This run uses the IHP SG13G2 PDK with a modified .lib file. The gates' delay, capacitance and power values were changed, so the results differ from those of the original IHP SG13G2. The other PDK files (.lef, .gds, wire RC) are unchanged.

**config.mk**
```make
export PLATFORM = ihp-sg13g2
export DESIGN_NAME = sipo_frame
export DESIGN_NICKNAME = d
export VERILOG_FILES = /design/src/rtl/sipo_frame.sv
export SDC_FILE = /design/constraint.sdc
export NUM_CORES = 1
export LEC_CHECK = 0
export ABC_AREA = 1
export BUFFER_PORTS_ARGS = -buffer_cell sg13g2_buf_2
export CAP_MARGIN = 15
export CORE_UTILIZATION = 55
export DETAILED_ROUTE_END_ITERATION = 16
export LIB_FILES = /design/modified/sg13g2_stdcell_typ_1p20V_25C.lib
export PLACE_DENSITY = 0.87
export SLEW_MARGIN = 10
export SYNTH_ARGS = -nofsm -noshare
export SYNTH_HDL_FRONTEND = slang
export SYNTH_SLANG_ARGS = --single-unit
```
**constraint.sdc**
```tcl
create_clock -name i_clk -period 0.9 [get_ports i_clk]
set_input_delay 0.045 -clock i_clk [delete_from_list [all_inputs] [get_ports i_clk]]
set_output_delay 0.045 -clock i_clk [all_outputs]
set_load 0.02 [all_outputs]
```
**src/rtl/sipo_frame.sv**
```systemverilog
// Framed serial-to-parallel deserializer: assembles WORDS words of WIDTH bits into a
// one-entry valid/ready output register. Also reports the word index, frame done and overrun.
module sipo_frame #(
  parameter int unsigned WIDTH      = 16,
  parameter int unsigned WORDS      = 9,
  parameter bit          MSB_FIRST  = 1'b1,
  parameter bit          AUTO_REARM = 1'b0,
  parameter int unsigned IDX_W      = (WORDS > 1) ? $clog2(WORDS) : 1
) (
  input  logic             i_clk,
  input  logic             i_rst,
  input  logic             i_in,
  input  logic             i_in_valid,
  input  logic             i_start,
  input  logic             i_out_ready,
  output logic [WIDTH-1:0] o_out,
  output logic             o_out_valid,
  output logic [IDX_W-1:0] o_word_idx,
  output logic             o_frame_done,
  output logic             o_overrun,
  output logic             o_busy
);

  localparam int unsigned      CNT_W     = $clog2(WIDTH);
  localparam logic [CNT_W-1:0] BIT_LAST  = CNT_W'(WIDTH - 1);
  localparam logic [IDX_W-1:0] WORD_LAST = IDX_W'(WORDS - 1);

  typedef enum logic [0:0] {StIdle, StShift} state_e;

  state_e             r_state, w_state_d;
  logic [CNT_W-1:0]   r_bit_cnt, w_bit_cnt_d;
  logic [IDX_W-1:0]   r_wcnt, w_wcnt_d;
  logic [WIDTH-1:0]   r_sr, w_sr_d;
  logic [WIDTH-1:0]   r_out, w_out_d;
  logic               r_out_valid, w_out_valid_d;
  logic [IDX_W-1:0]   r_word_idx, w_word_idx_d;
  logic               r_frame_done, w_frame_done_d;
  logic               r_overrun, w_overrun_d;
  logic [WIDTH-1:0]   w_sr_shifted;

  // The shifted value already contains the current bit, so a completing word loads from it.
  assign w_sr_shifted = MSB_FIRST ? {r_sr[WIDTH-2:0], i_in} : {i_in, r_sr[WIDTH-1:1]};

  always_comb begin
    w_state_d      = r_state;
    w_bit_cnt_d    = r_bit_cnt;
    w_wcnt_d       = r_wcnt;
    w_sr_d         = r_sr;
    w_out_d        = r_out;
    w_out_valid_d  = r_out_valid;
    w_word_idx_d   = r_word_idx;
    w_frame_done_d = 1'b0;
    w_overrun_d    = r_overrun;

    if (r_out_valid && i_out_ready) begin
      w_out_valid_d = 1'b0;
    end

    unique case (r_state)
      StIdle: begin
        if (i_start) begin
          w_state_d   = StShift;
          w_bit_cnt_d = '0;
          w_wcnt_d    = '0;
          w_overrun_d = 1'b0;
        end
      end
      StShift: begin
        if (i_in_valid) begin
          w_sr_d = w_sr_shifted;
          if (r_bit_cnt == BIT_LAST) begin
            w_bit_cnt_d = '0;
            if (!r_out_valid || i_out_ready) begin
              w_out_d       = w_sr_shifted;
              w_word_idx_d  = r_wcnt;
              w_out_valid_d = 1'b1;
            end else begin
              w_overrun_d = 1'b1;
            end
            if (r_wcnt == WORD_LAST) begin
              w_wcnt_d       = '0;
              w_frame_done_d = 1'b1;
              if (!AUTO_REARM) begin
                w_state_d = StIdle;
              end
            end else begin
              w_wcnt_d = r_wcnt + IDX_W'(1);
            end
          end else begin
            w_bit_cnt_d = r_bit_cnt + CNT_W'(1);
          end
        end
      end
      default: w_state_d = StIdle;
    endcase
  end

  always_ff @(posedge i_clk) begin
    if (!i_rst) begin
      r_state      <= StIdle;
      r_bit_cnt    <= '0;
      r_wcnt       <= '0;
      r_sr         <= '0;
      r_out        <= '0;
      r_out_valid  <= 1'b0;
      r_word_idx   <= '0;
      r_frame_done <= 1'b0;
      r_overrun    <= 1'b0;
    end else begin
      r_state      <= w_state_d;
      r_bit_cnt    <= w_bit_cnt_d;
      r_wcnt       <= w_wcnt_d;
      r_sr         <= w_sr_d;
      r_out        <= w_out_d;
      r_out_valid  <= w_out_valid_d;
      r_word_idx   <= w_word_idx_d;
      r_frame_done <= w_frame_done_d;
      r_overrun    <= w_overrun_d;
    end
  end

  assign o_out        = r_out;
  assign o_out_valid  = r_out_valid;
  assign o_word_idx   = r_word_idx;
  assign o_frame_done = r_frame_done;
  assign o_overrun    = r_overrun;
  assign o_busy       = (r_state == StShift);

endmodule

```
**ihp-sg13g2_excerpts/config.mk**
```make
# Excerpt of ihp-sg13g2/config.mk
# The design's config.mk overrides what is set with ?=.
export DONT_USE_CELLS += \
sg13g2_lgcp_1 \
sg13g2_sighold \
sg13g2_slgcp_1 \
sg13g2_dfrbp_2
export MIN_ROUTING_LAYER    ?= Metal2
export MAX_ROUTING_LAYER    ?= Metal5
```
**ihp-sg13g2_excerpts/tech.lef**
```lef
# Excerpt of ihp-sg13g2/lef/sg13g2_tech.lef
LAYER Metal2
  TYPE ROUTING ;
  DIRECTION VERTICAL ;
  PITCH 0.48 ;
  WIDTH 0.20 ;
END Metal2
LAYER Metal3
  TYPE ROUTING ;
  DIRECTION HORIZONTAL ;
  PITCH 0.42 ;
  WIDTH 0.20 ;
END Metal3
LAYER Metal4
  TYPE ROUTING ;
  DIRECTION VERTICAL ;
  PITCH 0.48 ;
  WIDTH 0.20 ;
END Metal4
LAYER Metal5
  TYPE ROUTING ;
  DIRECTION HORIZONTAL ;
  PITCH 0.42 ;
  WIDTH 0.20 ;
END Metal5
# Excerpt of ihp-sg13g2/lef/sg13g2_stdcell.lef
SITE CoreSite
  CLASS CORE ;
  SIZE 0.48 BY 3.78 ;
END CoreSite
```
**ihp-sg13g2_excerpts/setRC.tcl**
```tcl
# Excerpt of ihp-sg13g2/setRC.tcl
# kohm/um and pF/um, for estimates until the routed wires are extracted.
set_layer_rc -layer Metal2 -resistance 2.53519E-03 -capacitance 1.69121E-04
set_layer_rc -layer Metal3 -resistance 1.54329E-03 -capacitance 1.82832E-04
set_layer_rc -layer Metal4 -resistance 6.31424E-04 -capacitance 1.66454E-04
set_layer_rc -layer Metal5 -resistance 6.84051E-04 -capacitance 8.57431E-05
set_wire_rc -signal -resistance 2.07259E-03 -capacitance 1.73072E-04
set_wire_rc -clock -resistance 2.48603E-03 -capacitance 1.44812E-04
```
**ihp-sg13g2_excerpts/modified/cells.lib**
```liberty
/* modified .lib: these are not the original PDK's values */
/* An excerpt, not the whole library; the values are the modified ones that the flow read. It holds,
   for a selection of cell families, the type with the most total area after synthesis of the first
   run. Some cells of the worst setup path after layout of the first run are included. Some of that
   path's arcs have their delay table, with only the index points near the path's slews and loads.
   The other tables are samples, cut to their first index points. Everything else is left out. */
/* /design/modified/sg13g2_stdcell_typ_1p20V_25C.lib (modified) */
library (sg13g2_stdcell_typ_1p20V_25C) {
  delay_model : table_lookup;
  capacitive_load_unit (1,pf);
  leakage_power_unit : "1pW";
  time_unit : "1ns";
  voltage_unit : "1V";
  input_threshold_pct_fall : 50;
  input_threshold_pct_rise : 50;
  nom_voltage : 1.2;
  output_threshold_pct_fall : 50;
  output_threshold_pct_rise : 50;
  slew_lower_threshold_pct_fall : 20;
  slew_lower_threshold_pct_rise : 20;
  slew_upper_threshold_pct_fall : 80;
  slew_upper_threshold_pct_rise : 80;
  power_lut_template (POWER_7x7ds1) {
    variable_1 : input_transition_time;
    variable_2 : total_output_net_capacitance;
  }
  lu_table_template (TIMING_DELAY_7x7ds1) {
    variable_1 : input_net_transition;
    variable_2 : total_output_net_capacitance;
  }
  power_lut_template (passive_POWER_7x1ds1) {
    variable_1 : input_transition_time;
  }
  cell (sg13g2_a21oi_1) {
    area : 9.072;
    cell_leakage_power : 132.793;
    pin (Y) {
      direction : "output";
      function : "!((A1*A2)+B1)";
      timing () {
        related_pin : "A1";
        timing_sense : negative_unate;
        timing_type : combinational;
        cell_rise (TIMING_DELAY_7x7ds1) {
          index_1 ("0.0186, 0.0966");
          index_2 ("0.001, 0.0234, 0.039");
          values ( \
            "0.0337753, 0.128666, 0.19349", \
            "0.0523064, 0.152037, 0.217166" \
          );
        }
      }
      internal_power () {
        related_pin : "B1";
        rise_power (POWER_7x7ds1) {
          index_1 ("0.0186, 0.0966, 0.174");
          index_2 ("0.001, 0.0234");
          values ( \
            "0.0024914, 0.00298849", \
            "0.00242536, 0.00271201", \
            "0.00259645, 0.00262697" \
          );
        }
      }
    }
    pin (A1) {
      direction : "input";
      capacitance : 0.00298378;
    }
    pin (A2) {
      direction : "input";
      capacitance : 0.003019;
    }
    pin (B1) {
      direction : "input";
      capacitance : 0.00284951;
    }
  }
  cell (sg13g2_and2_1) {
    area : 9.072;
    cell_leakage_power : 238.065;
    pin (X) {
      direction : "output";
      function : "(A*B)";
      timing () {
        related_pin : "A";
        timing_sense : positive_unate;
        timing_type : combinational;
        cell_rise (TIMING_DELAY_7x7ds1) {
          index_1 ("0.0186, 0.0966");
          index_2 ("0.001, 0.0234, 0.039");
          values ( \
            "0.053038, 0.108066, 0.143028", \
            "0.0787898, 0.134596, 0.169498" \
          );
        }
      }
    }
    pin (A) {
      direction : "input";
      capacitance : 0.00320363;
    }
    pin (B) {
      direction : "input";
      capacitance : 0.00319551;
    }
  }
  cell (sg13g2_buf_1) {
    area : 7.2576;
    cell_leakage_power : 208.499;
    pin (X) {
      direction : "output";
      function : "A";
    }
    pin (A) {
      direction : "input";
      capacitance : 0.00235393;
    }
  }
  cell (sg13g2_buf_2) {
    area : 9.072;
    pin (X) {
      direction : "output";
      function : "A";
      timing () {
        related_pin : "A";
        timing_sense : positive_unate;
        timing_type : combinational;
        cell_rise (TIMING_DELAY_7x7ds1) {
          index_1 ("0.0186, 0.0966");
          index_2 ("0.001, 0.0468, 0.078");
          values ( \
            "0.0370051, 0.0832933, 0.112178", \
            "0.0617155, 0.108717, 0.13757" \
          );
        }
      }
    }
    pin (A) {
      direction : "input";
      capacitance : 0.00272403;
    }
  }
  cell (sg13g2_dfrbpq_1) {
    area : 48.9888;
    cell_leakage_power : 980.191;
    pin (Q) {
      direction : "output";
      function : "IQ";
      timing () {
        related_pin : "CLK";
        timing_sense : non_unate;
        timing_type : rising_edge;
        cell_rise (TIMING_DELAY_7x7ds1) {
          index_1 ("0.0186, 0.0966, 0.174");
          index_2 ("0.001, 0.0234");
          values ( \
            "0.0969134, 0.137365", \
            "0.120207, 0.161015", \
            "0.136122, 0.176855" \
          );
        }
      }
    }
    pin (CLK) {
      direction : "input";
      capacitance : 0.0034621;
      internal_power () {
        rise_power (passive_POWER_7x1ds1) {
          index_1 ("0.0186, 0.0966");
          values ( \
            "0.00961072, 0.00927463" \
          );
        }
      }
    }
    pin (D) {
      direction : "input";
      capacitance : 0.00177452;
    }
    pin (RESET_B) {
      direction : "input";
      capacitance : 0.00635832;
    }
    ff (IQ,IQN) {
      clear : "RESET_B'";
      clocked_on : "CLK";
      next_state : "D";
    }
  }
  cell (sg13g2_inv_1) {
    area : 5.4432;
    cell_leakage_power : 113.406;
    pin (Y) {
      direction : "output";
      function : "!(A)";
      timing () {
        related_pin : "A";
        timing_sense : negative_unate;
        timing_type : combinational;
        cell_rise (TIMING_DELAY_7x7ds1) {
          index_1 ("0.0186, 0.0966, 0.174");
          index_2 ("0.001, 0.0234, 0.039");
          values ( \
            "0.0183026, 0.0755582, 0.114042", \
            "0.0354517, 0.113367, 0.153384", \
            "0.0440188, 0.143317, 0.188001" \
          );
        }
      }
    }
    pin (A) {
      direction : "input";
      capacitance : 0.00263805;
    }
  }
  cell (sg13g2_nand2_1) {
    area : 7.2576;
    cell_leakage_power : 141.367;
    pin (Y) {
      direction : "output";
      function : "!(A*B)";
    }
    pin (A) {
      direction : "input";
      capacitance : 0.00366513;
    }
    pin (B) {
      direction : "input";
      capacitance : 0.00378221;
    }
  }
  cell (sg13g2_nand2_2) {
    area : 10.8864;
    pin (Y) {
      direction : "output";
      function : "!(A*B)";
      timing () {
        related_pin : "B";
        timing_sense : negative_unate;
        timing_type : combinational;
        cell_fall (TIMING_DELAY_7x7ds1) {
          index_1 ("0.0966, 0.174, 0.3294");
          index_2 ("0.001, 0.0468");
          values ( \
            "0.0441637, 0.131018", \
            "0.0544593, 0.155311", \
            "0.067327, 0.195196" \
          );
        }
      }
    }
    pin (A) {
      direction : "input";
      capacitance : 0.00710136;
    }
    pin (B) {
      direction : "input";
      capacitance : 0.00725568;
    }
  }
  cell (sg13g2_nor2_1) {
    area : 7.2576;
    pin (Y) {
      direction : "output";
      function : "!(A+B)";
      timing () {
        related_pin : "B";
        timing_sense : negative_unate;
        timing_type : combinational;
        cell_rise (TIMING_DELAY_7x7ds1) {
          index_1 ("0.0186, 0.0966");
          index_2 ("0.001, 0.0234");
          values ( \
            "0.025165, 0.119198", \
            "0.041406, 0.144263" \
          );
        }
        cell_fall (TIMING_DELAY_7x7ds1) {
          index_1 ("0.0186, 0.0966");
          index_2 ("0.001, 0.0234");
          values ( \
            "0.0155765, 0.0523558", \
            "0.0306695, 0.0850445" \
          );
        }
      }
    }
    pin (A) {
      direction : "input";
      capacitance : 0.00294946;
    }
    pin (B) {
      direction : "input";
      capacitance : 0.00283149;
    }
  }
  cell (sg13g2_nor2b_1) {
    area : 9.072;
    pin (Y) {
      direction : "output";
      function : "!(A+!B_N)";
      timing () {
        related_pin : "A";
        timing_sense : negative_unate;
        timing_type : combinational;
        cell_rise (TIMING_DELAY_7x7ds1) {
          index_1 ("0.0186, 0.0966, 0.174");
          index_2 ("0.001, 0.0234, 0.039");
          values ( \
            "0.0250786, 0.119342, 0.183362", \
            "0.0413604, 0.144386, 0.208487", \
            "0.0501376, 0.168129, 0.233241" \
          );
        }
      }
    }
    pin (A) {
      direction : "input";
      capacitance : 0.00283578;
    }
    pin (B_N) {
      direction : "input";
      capacitance : 0.00219795;
    }
  }
  cell (sg13g2_nor3_1) {
    area : 9.072;
    cell_leakage_power : 199.677;
    pin (Y) {
      direction : "output";
      function : "!(A+B+C)";
      timing () {
        related_pin : "C";
        timing_sense : negative_unate;
        timing_type : combinational;
        cell_rise (TIMING_DELAY_7x7ds1) {
          index_1 ("0.0186, 0.0966");
          index_2 ("0.001, 0.0234, 0.039");
          values ( \
            "0.0390287, 0.181691, 0.278687", \
            "0.0567489, 0.202577, 0.299954" \
          );
        }
      }
      internal_power () {
        related_pin : "C";
        rise_power (POWER_7x7ds1) {
          index_1 ("0.0186, 0.0966");
          index_2 ("0.001, 0.0234");
          values ( \
            "0.00350529, 0.00389087", \
            "0.00334599, 0.00363771" \
          );
        }
      }
    }
    pin (A) {
      direction : "input";
      capacitance : 0.00292065;
    }
    pin (B) {
      direction : "input";
      capacitance : 0.00293159;
    }
    pin (C) {
      direction : "input";
      capacitance : 0.0028118;
    }
  }
  cell (sg13g2_o21ai_1) {
    area : 9.072;
    cell_leakage_power : 286.206;
    pin (Y) {
      direction : "output";
      function : "!((A1+A2)*B1)";
      timing () {
        related_pin : "A1";
        timing_sense : negative_unate;
        timing_type : combinational;
        cell_rise (TIMING_DELAY_7x7ds1) {
          index_1 ("0.0186, 0.0966");
          index_2 ("0.001, 0.0234");
          values ( \
            "0.0528048, 0.176665", \
            "0.0753252, 0.202265" \
          );
        }
      }
    }
    pin (A1) {
      direction : "input";
      capacitance : 0.00310183;
    }
    pin (A2) {
      direction : "input";
      capacitance : 0.00307335;
    }
    pin (B1) {
      direction : "input";
      capacitance : 0.00295286;
    }
  }
  cell (sg13g2_tiehi) {
    area : 7.2576;
    cell_leakage_power : 110.326;
    pin (L_HI) {
      direction : "output";
      function : "1";
    }
  }
}
```
(results with the modified .lib)
Word level (Yosys, flattened, before mapping)
Index checks and enable logic that the tools add are counted.
- bits in registers: 47
- latch bits: 0
- RAM bits: 0
- memory bits (read-only): 0
- output and inout bits: 24
- word-level logic and storage cells: 51
- memories kept: 0
- add/sub/neg operators: 2
- multipliers: 0
- divide/modulo/power cells: 0
- magnitude comparators: 0
- equality and inequality tests: 6
- shift operators: 0
- muxes and demuxes: 24
- bitwise operators: 1
- reductions and logical operators: 9
- operators by type and width (kind ; number):
    two-way mux 4 bit ; 6
    one-hot mux 4 bit (2 select lines) ; 2
    two-way mux 1 bit ; 14
    AND reduction 4 bit ; 3
    adder 4 x 1 -> 4 bit (second input constant) ; 2
    equality test 4 bit (second input constant) ; 2
    inequality test 2 bit (second input constant) ; 3
    one-hot mux 1 bit (2 select lines) ; 2
    AND reduction 2 bit ; 2
    AND reduction 3 bit ; 1
    inequality test 2 x 1 -> 1 bit (second input constant) ; 1
    logical AND 1 bit ; 1
    logical NOT 1 bit ; 1
    logical OR 1 bit ; 1
    NOT 1 bit ; 1

Longest topological paths before layout
Gate-level depths: netlist of the first run.
- depth after elaboration: 6
- depth in mapped cells: 7
- depth with buffers taken out: 6

Least setup slack after synthesis of the first run
OpenSTA, ideal clock, no wires.
- path kind: reg2reg
- start: register r_state (netlist: o_busy)
- end: register r_word_idx[0] (netlist: o_word_idx[0])
- library setup time: 0.077 ns
- data arrival time: 0.587 ns
- setup slack: 0.236 ns
- stages on the path, launching flop included: 8
- path buffers: 1
- period minus slack after synthesis: 0.664 ns
- path through: dfrbpq_1 -> nand2_2 -> nor2b_2 -> nand2_2 -> nor2_1 -> buf_2 -> nor2_1 -> nor3_1
- word-level cells in the longest chain between the ends: 1
- ends and longest elaborated chain (element ; RTL line ; RTL):
    start, declared ; 30 ; state_e r_state, w_state_d;
    start signal, assigned ; 100 ; r_state <= StIdle;
    start signal, assigned ; 110 ; r_state <= w_state_d;
    AND reduction 4 bit (no line) ; -- ;
    end signal, assigned ; 116 ; r_word_idx <= w_word_idx_d;
    end, declared ; 36 ; logic [IDX_W-1:0] r_word_idx, w_word_idx_d;
No other way between the ends.
A chain may end at the register's enable or synchronous reset.

Worst setup path in the final report of the first run
- start: register r_bit_cnt[0]
- end: register r_out[8] (netlist: o_out[8])
- word-level cells in the longest chain between the ends: 2
- ends and longest elaborated chain (element ; RTL line ; RTL):
    start, declared ; 31 ; logic [CNT_W-1:0] r_bit_cnt, w_bit_cnt_d;
    start signal, assigned ; 111 ; r_bit_cnt <= w_bit_cnt_d;
    equality test 4 bit ; 71 ; if (r_bit_cnt == BIT_LAST) begin
    AND reduction 4 bit (no line) ; -- ;
    end signal, assigned ; 114 ; r_out <= w_out_d;
    end, declared ; 34 ; logic [WIDTH-1:0] r_out, w_out_d;
No other way between the ends.

The excerpt's cells in the synthesized netlist of the first run
- cells by type (cell ; number ; area (sq um)):
    dfrbpq_1 ; 47 ; 2302.5
    nor3_1 ; 49 ; 444.5
    nor2_1 ; 47 ; 341.1
    a21oi_1 ; 21 ; 190.5
    o21ai_1 ; 17 ; 154.2
    inv_1 ; 16 ; 87.1
    buf_1 ; 10 ; 72.6
    nor2b_1 ; 6 ; 54.4
    nand2_1 ; 4 ; 29.0
    nand2_2 ; 2 ; 21.8
    buf_2 ; 2 ; 18.1
    and2_1 ; 1 ; 9.1
    tiehi ; 1 ; 7.3
    types not in the excerpt (2) ; 4 ; 39.9
    all cells ; 227 ; 3772.1

Worst setup path after layout of the first run, arc by arc
Loads are pin plus wire capacitance. Wire resistance can move a delay away from a plain table lookup.
- path kind: reg2reg
- clock arrival at the launching flip-flop: 0.1406 ns
- arcs (cell ; pins ; edges ; input wire delay (ns) ; input transition (ns) ; load (pF) ; arc delay (ns)):
    dfrbpq_1 ; CLK -> Q ; rise -> rise ; 0.0000 ; 0.0317 ; 0.0180 ; 0.1314
    nand2_1 ; A -> Y ; rise -> fall ; 0.0002 ; 0.0501 ; 0.0112 ; 0.0657
    nor2b_1 ; A -> Y ; fall -> rise ; 0.0000 ; 0.0593 ; 0.0166 ; 0.1023
    nand2_2 ; B -> Y ; rise -> fall ; 0.0001 ; 0.1095 ; 0.0174 ; 0.0776
    nor2_1 ; B -> Y ; fall -> rise ; 0.0002 ; 0.0534 ; 0.0033 ; 0.0423
    buf_2 ; A -> X ; rise -> rise ; 0.0000 ; 0.0363 ; 0.0249 ; 0.0668
    buf_1 ; A -> X ; rise -> rise ; 0.0001 ; 0.0399 ; 0.0310 ; 0.0961
    nor2_1 ; B -> Y ; rise -> fall ; 0.0004 ; 0.0872 ; 0.0034 ; 0.0345
    nor3_1 ; C -> Y ; fall -> rise ; 0.0000 ; 0.0220 ; 0.0056 ; 0.0692
- data arrival time: 0.8278 ns
- required time: 0.9603 ns
- setup slack: 0.1325 ns

(results with the modified .lib)
==> results of run 1 <==
[registers in the layout (all words and copies together) (netlist names)]
name	count
o_busy	1
o_frame_done	1
o_out	16
o_out_valid	1
o_overrun	1
o_word_idx	4
r_bit_cnt	4
r_sr	15
r_wcnt	4
[worst register-to-register path, delay by kind of cell, from the launching register on]
family,cells,stage delay (ps)
flops,1,130
buf+inv,2,170
simple gates,6,390
[power by group through the flow]
stage / sequential, mW / clock (mW) / combinational (mW)
after floorplan: 2.56 / 0 / 0.106
final: 2.55 / 0.906 / 0.153
after CTS: 2.54 / 0.930 / 0.147
after detailed placement: 2.57 / 0 / 0.145
after global routing: 2.55 / 0.996 / 0.173
after global placement: 2.56 / 0 / 0.140
[layout make-up]
class / instances / area, um^2
clock buffer: 10 / 145
inverter: 16 / 87.1
multi-input combinational: 151 / 1280
fill: 304 / 1940
timing repair buffer: 50 / 417
sequential: 47 / 2300
tie: 47 / 341
[how the worst max path moves through the flow]
| stage | endpoint | slack [ps] | cells past startpoint | start |
|---|---|---|---|---|
| after global routing | o_out[8]$_SDFFE_PN0P_ | 40 | 8 | r_bit_cnt[0]$_SDFFE_PN0P_ |
| after detailed placement | o_out[9]$_SDFFE_PN0P_ | 90 | 8 | o_busy$_SDFF_PN0_ |
| after floorplan | o_word_idx[0]$_SDFFE_PN0P_ | 240 | 7 | o_busy$_SDFF_PN0_ |
| after global placement | o_out[12]$_SDFFE_PN0P_ | 120 | 8 | o_busy$_SDFF_PN0_ |
| after CTS | o_out[9]$_SDFFE_PN0P_ | 80 | 8 | r_bit_cnt[0]$_SDFFE_PN0P_ |
| final | o_out[8]$_SDFFE_PN0P_ | 130 | 8 | r_bit_cnt[0]$_SDFFE_PN0P_ |
[kinds of logic after synthesis]
| family | count (synthesis) | synth area share |
|---|---|---|
| DFF | 47 | 0.610 |
| AOI/OAI and AO/OA | 38 | 0.0914 |
| and+or+nand+nor | 113 | 0.249 |
| buffers and inverters | 28 | 0.0471 |
| other | 1 | 0.00192 |
[synth_stat cells]
cell | number | share of area
tiehi | 1 | 0.0019
nor2b_2 | 1 | 0.0034
a21oi_1 | 21 | 0.051
and2_1 | 1 | 0.0024
buf_1 | 10 | 0.019
nand3_1 | 3 | 0.0072
nor3_1 | 49 | 0.12
nor2_1 | 47 | 0.090
dfrbpq_1 | 47 | 0.61
nor2b_1 | 6 | 0.014
nand2_2 | 2 | 0.0058
buf_2 | 2 | 0.0048
o21ai_1 | 17 | 0.041
nand2_1 | 4 | 0.0077
inv_1 | 16 | 0.023
[through the flow]
step	power, mW	cells	worst slack, ps
global placement	2.70	309	124
finish	3.61	321	133
global route	3.72	321	40.0
CTS	3.62	319	80.3
detailed placement	2.71	309	90.0
floorplan	2.67	273	236
[repair_timing]
| item | 4_1_cts | 5_1_grt |
|---|---|---|
| setup buffers | 0 | 2 |
| setup endpoints to repair | 0 | 2 |
| hold buffers | 0 | 0 |
[layer usage]
metal / routed length, um / part of all wire / track usage / up-vias
Metal5: 0 / 0 / 0 / -
Metal4: 212 / 0.032 / 0.00137 / 0
Metal3: 2680 / 0.41 / 0.0977 / 46
Metal2: 3690 / 0.56 / 0.179 / 763
Metal1: - / - / - / 935
==> impl_metrics.ini, run 1 <==
[status]
status = finished, final reports clean

[hold_path]
hold_depth = 3
worstHoldPathType = in -> reg
worstHoldStart = i_start
min_to = o_busy$_SDFF_PN0_

[setup_path]
worst_r2r_endpoint = o_out[8]$_SDFFE_PN0P_
crit_fanout = 8
cp.required_ps = 960
endpoint_kind = flop
path_common_cell = nor2_1
worstSetupPathType = reg -> reg
critPathBufInv = 2
path_cells = nand2_1 > nor2b_1 > nand2_2 > nor2_1 > buf_2 > buf_1 > nor2_1 > nor3_1
worst_setup_path_start_kind = flop
r2r-start = r_bit_cnt[0]$_SDFFE_PN0P_
r2r_setup_slack_ps = 130
reg2regPathDepth = 8
slowest_stage = dfrbpq_1
critPathTopFamily = simple AND/OR/NAND/NOR gates
cp_data_arrival_time_ps = 830
critPathMaxStageDelay_ps = 130

[sta]
relSlewSlack = 0.947
rsz0062_at_grt = no
fin_tns_setup_ps = 0
max_freq_mhz = 1300
period_needed_ps = 767
finalCritPeriodShare = 0.853
drv_slew = 0
drv_fanout = 0
max_slew.worst_pin.slew_ps = 132
hold_viol = 0
setup_viol = 0
whs_ps = 22.4
finClkSkew_ps = 4.10

[layout]
syn2layout_area_growth_pct = 21.4
drive_gt1_frac = 0.134
mostFrequentLayoutCells = 49 x nor3_1, 47 x nor2_1, 47 x dfrbpq_1, 47 x tiehi, 30 x buf_2
fin_nets = 328
antenna_cells = 0
final_util = 0.703
mostFrequentLayoutCell = nor3_1
fin_area_mm2 = 0.00458

[floorplan]
core-area_mm2 = 0.00652
taps = 0
fp.dieH_um = 118
row_count = 21
ios = 30
start_util = 0.579
die_width_um = 118
die-area_mm2 = 0.0139

[clock_tree]
cts_made_buffers = 9
clk_latency_ps = 140
clk_pin_slew_worst_paths_ps = 30
cts_resized = 0
tritoncts = done
cts.sinks = 47
clock-root-buffer = buf_4
htreeDepth = 3
clk_path_buf_depth = 2

[global_routing]
grt_pass1_vias = 1775
grt_max_degree = 9
overflow = 0
grt_usage = 0.0669
grt_pass1_wl_um = 10400
antenna_found_initial = 0

[synth]
yosysSeqAreaShare = 0.610
synth_cell_types = 15
syn_area_mm2 = 0.00377
synth-seq-cells = 47
avgSynthCellArea_um2 = 16.6
synth_cells = 227
yosys_warnings = 1

[pwr]
powerDensity_mw_per_mm2 = 788
pwr-share-clk = 0.251
ir_drop_uv = 4520
p_sw_mw = 0.635
p_sw_frac = 0.176
internal-power_mw = 2.97
seqPwrFrac = 0.706
power_frac_comb = 0.043
p_leak_nw = 272

[placement]
portBuffers = 29
place_hpwl_um = 5130
dpl-instance-area_mm2 = 0.00442
finalWeightedCongestion = 0.459

[route]
vias_per_cell = 5.43
drtIter0Drc = 155
drc = 0
ant_nets = 0
wl_per_cell_um = 20.5
vias = 1744
drtPass1Iterations = 4
drt-total-wl_um = 6580

[flow_run]
drv_cap = 0
(Power assumes the default switching activity.)
==> run 2, diff against run 1 <==
RECOVER_POWER = 100   (was default)
clock period = 1 ns   (was 0.9 ns; I/O delays follow)
(results with the modified .lib)
==> run 2 against run 1 <==
- power fell by 10%
- die area unchanged
- global-route usage grew 0.066 points
- register-to-register slack better by 30 ps
- sequential power is 10% lower
- via count shrank 2.1%
- first-iteration DRC count down 30%
- routed wire length down 4.2%
- fmax decreased by 8.0%
- flip-flop and latch count unchanged
- largest power group unchanged
==> impl_metrics.ini, run 2 (same netlist as run 1, synthesis figures left out) <==
[clock_tree]
cts.sinks = 47
cts_setup_buffers = 0
htreeDepth = 3
tritoncts = done
clock-root-buffer = buf_4
clk_pin_slew_worst_paths_ps = 30
hold_buffers = 0
cts_resized = 0
cts_made_buffers = 9
clk_latency_ps = 150
clk_path_buf_depth = 2

[floorplan]
fp.dieH_um = 118
ios = 30
start_util = 0.579
row_count = 21
die_width_um = 118
taps = 0
die-area_mm2 = 0.0139
core-area_mm2 = 0.00652

[layout]
mostFrequentLayoutCell = nor3_1
mostFrequentLayoutCells = 49 x nor3_1, 47 x nor2_1, 47 x dfrbpq_1, 47 x tiehi, 43 x buf_1
fin_area_mm2 = 0.00452
drive_gt1_frac = 0.0564
largest_reg_flops = 16
fillers = 327
syn2layout_area_growth_pct = 19.8
antenna_cells = 0
final_util = 0.693
instances_no_fill = 319
fin_nets = 326

[sta]
max_slew.worst_pin.slew_ps = 167
rsz0062_at_grt = no
hold_viol = 0
whs_ps = 31.6
finClkSkew_ps = 2.03
drv_fanout = 0
relSlewSlack = 0.933
setup_viol = 0
fin_tns_setup_ps = 0
max_freq_mhz = 1200
period_needed_ps = 835
drv_slew = 0
finalCritPeriodShare = 0.835

[flow_run]
drv_cap = 0

[hold_path]
hold_depth = 3
min_to = o_busy$_SDFF_PN0_
worstHoldPathType = in -> reg
worstHoldStart = i_start

[setup_path]
r2r_setup_slack_ps = 170
worstSetupPathType = reg -> reg
worst_r2r_endpoint = o_out[9]$_SDFFE_PN0P_
cp.required_ps = 1070
cp_data_arrival_time_ps = 900
r2r-start = r_bit_cnt[0]$_SDFFE_PN0P_
crit_fanout = 8
reg2regPathDepth = 7
endpoint_kind = flop
worst_setup_path_start_kind = flop

[status]
status = finished, final reports clean

[pwr]
powerDensity_mw_per_mm2 = 717
ir_drop_uv = 4580
p_leak_nw = 270

[global_routing]
grt_max_degree = 9
grt_usage = 0.0676
antenna_found_initial = 0
overflow = 0
grt_pass1_vias = 1797
grt_pass1_wl_um = 10500

[placement]
place_hpwl_um = 4760
finalWeightedCongestion = 0.459
portBuffers = 29
dp_cells = 309
dpl-instance-area_mm2 = 0.00445

[route]
vias = 1707
ant_nets = 0
drc = 0
wl_per_cell_um = 19.8
drtPass1Iterations = 4
vias_per_cell = 5.35
drtIter0Drc = 108
drt-total-wl_um = 6300
==> run 2: changes by cell type in the layout (fill, tap and decap cells not counted) <==
cell,previous run,this run
buf_2,30,5
buf_1,20,43
==> run 2: how the worst max path moves through the flow <==
| stage | from | end | depth (start not counted) | slack [ps] |
|---|---|---|---|---|
| floorplan | o_busy$_SDFF_PN0_ | o_word_idx[0]$_SDFFE_PN0P_ | 7 | 340 |
| global placement | o_busy$_SDFF_PN0_ | o_word_idx[2]$_SDFFE_PN0P_ | 7 | 200 |
| detailed placement | r_bit_cnt[0]$_SDFFE_PN0P_ | o_word_idx[2]$_SDFFE_PN0P_ | 7 | 160 |
| CTS | r_bit_cnt[0]$_SDFFE_PN0P_ | o_word_idx[2]$_SDFFE_PN0P_ | 7 | 150 |
| global route | r_bit_cnt[1]$_SDFFE_PN0P_ | o_out[5]$_SDFFE_PN0P_ | 7 | 80 |
| finish | r_bit_cnt[0]$_SDFFE_PN0P_ | o_out[9]$_SDFFE_PN0P_ | 7 | 170 |
==> run 2: final cells by class <==
type | instances | area (um^2) | share of cell area
Sequential cell | 47 | 2300 | 0.510
Multi-Input combinational cell | 151 | 1280 | 0.284
Timing Repair Buffer | 48 | 357 | 0.0791
Tie cell | 47 | 341 | 0.0755
Clock buffer | 10 | 145 | 0.0321
Inverter | 16 | 87.1 | 0.0193
==> run 2: worst max-delay path, cell delays in order, from the launching register on <==
cell	delay (ps)
dfrbpq_1	130
nand2_1	70
nor2b_1	110
nand2_2	80
nor2_1	150
buf_1	130
nor2_1	40
nor3_1	50
==> run 2: per-layer routing <==
metal	track usage	vias up	routed length [um]
Metal3	0.0987	27	2710
Metal1	-	935	-
Metal2	0.181	745	3440
Metal5	0	-	0
Metal4	0.00137	0	154
==> run 2: power by group <==
part / total (mW) / switching (mW) / internal, mW
sequential: 2.29 / 0.0249 / 2.27
clock: 0.814 / 0.444 / 0.370
combinational: 0.137 / 0.0983 / 0.0384
total: 3.24 / 0.567 / 2.67
==> run 2: metrics by stage <==
stage	worst slack [ps]	total power [mW]
floorplan	336	2.40
global placement	205	2.44
detailed placement	164	2.44
CTS	148	3.25
global route	79.9	3.36
finish	165	3.24
==> run 3, diff against run 2 <==
clock period = 0.8 ns   (was 1 ns; I/O delays follow)
(results with the modified .lib)
==> run 3 against run 2 <==
- fmax up 9.8%
- clock skew grew 1.6 ps
- largest power group unchanged
- critical path depth did not move
- register-to-register slack worse by 130 ps
- final cell count up 0.63%
- critical endpoint is now o_out[14]$_SDFFE_PN0P_
- global-route usage is 0.081 points higher
- die area unchanged
- via count up 2.2%
==> impl_metrics.ini, run 3 (same netlist as run 1, synthesis figures left out) <==
[placement]
dp_cells = 311
place_hpwl_um = 4850
finalWeightedCongestion = 0.471
portBuffers = 29

[setup_path]
critPathBufInv = 2
critPathTopFamily = simple AND/OR/NAND/NOR gates
endpoint_kind = flop
crit_fanout = 7
critPathMaxStageDelay_ps = 130
worst_setup_path_start_kind = flop
cp_data_arrival_time_ps = 830
slowest_stage = dfrbpq_1
worstSetupPathType = reg -> reg
path_cells = nand2_1 > nor2b_1 > nand2_2 > buf_1 > buf_1 > nor3_1 > nor3_1
cp.required_ps = 870

[sta]
rsz0062_at_grt = no
whs_ps = 17.6
period_needed_ps = 760
fin_tns_setup_ps = 0
hold_viol = 0
max_freq_mhz = 1320
finClkSkew_ps = 3.64
drv_slew = 0
setup_viol = 0
relSlewSlack = 0.943
finalCritPeriodShare = 0.950
max_slew.worst_pin.slew_ps = 142
drv_fanout = 0

[clock_tree]
cts_made_buffers = 9
tritoncts = done
clock-root-buffer = buf_4
hold_buffers = 0
clk_pin_slew_worst_paths_ps = 30
clk_path_buf_depth = 2
clk_latency_ps = 150
cts_setup_buffers = 0
htreeDepth = 3
cts.sinks = 47
cts_resized = 0

[route]
vias_per_cell = 5.43
wl_per_cell_um = 19.5
drc = 0
vias = 1744
drtPass1Iterations = 4
ant_nets = 0
drtIter0Drc = 100
drt-total-wl_um = 6250

[floorplan]
die_width_um = 118
fp.dieH_um = 118
ios = 30
die-area_mm2 = 0.0139
core-area_mm2 = 0.00652
row_count = 21
start_util = 0.579
taps = 0

[layout]
drive_gt1_frac = 0.0654
fin_nets = 328
mostFrequentLayoutCells = 49 x nor3_1, 47 x nor2_1, 47 x dfrbpq_1, 47 x tiehi, 41 x buf_1
largest_reg_flops = 16
instances_no_fill = 321
fillers = 326
mostFrequentLayoutCell = nor3_1
syn2layout_area_growth_pct = 20.3
final_util = 0.696
antenna_cells = 0

[flow_run]
drv_cap = 0

[global_routing]
grt_max_degree = 9
overflow = 0
grt_pass1_wl_um = 10600
antenna_found_initial = 0
grt_pass1_vias = 1793
grt_usage = 0.0684

[pwr]
ir_drop_uv = 5420
powerDensity_mw_per_mm2 = 890
p_leak_nw = 266

[status]
status = finished, final reports clean

[hold_path]
worstHoldPathType = in -> reg
==> run 3: cell types whose count changed in the layout (fill, tap and decap cells not counted), sizes merged <==
cell,delta
buf,+2
==> run 3: stage by stage <==
stage          total power, mW  worst slack, ps  cell area [um^2]
6_report                  4.04             40.1              4540
5_1_grt                   4.20             1.70              4540
4_1_cts                   4.06             58.1              4580
3_5_place_dp              3.05             72.5              4440
3_3_place_gp              3.04              124              4440
2_1_floorplan             3.00              136              4110
==> run 3: path summary, 6_finish.rpt <==
check / cells past startpoint / slack (ps) / from / to
hold reg to reg: 2 / 190 / o_out[5]$_SDFFE_PN0P_ / o_out[5]$_SDFFE_PN0P_
hold / removal: 3 / 20 / i_start / o_busy$_SDFF_PN0_
setup / recovery: 7 / 40 / r_bit_cnt[0]$_SDFFE_PN0P_ / o_out[14]$_SDFFE_PN0P_
setup reg to reg: 7 / 40 / r_bit_cnt[0]$_SDFFE_PN0P_ / o_out[14]$_SDFFE_PN0P_
==> run 3: worst register-to-register path: cells and delay by family (launching register included) <==
kind / cells / stage delay (ps)
flops: 1 / 130
simple gates: 5 / 360
buf+inv: 2 / 190
==> run 3: power breakdown <==
part / internal (mW) / switching (mW)
sequential: 2.83 / 0.0271
clock: 0.462 / 0.546
combinational: 0.0488 / 0.123
total: 3.34 / 0.696
==> run 3: layout make-up <==
class / instances / area [um^2] / share of cell area
Sequential cell: 47 / 2300 / 0.508
Multi-Input combinational cell: 151 / 1280 / 0.282
Timing Repair Buffer: 50 / 379 / 0.0836
Tie cell: 47 / 341 / 0.0752
Clock buffer: 10 / 145 / 0.0320
Inverter: 16 / 87.1 / 0.0192
==> run 3: metal layers <==
metal   vias up  part of all wire  global-route usage  routed length [um]
Metal1      937                 -                   -                   -
Metal4        0             0.044             0.00137                 277
Metal3       62              0.43               0.102                2670
Metal2      745              0.53               0.180                3300
Metal5        -                 0                   0                   0
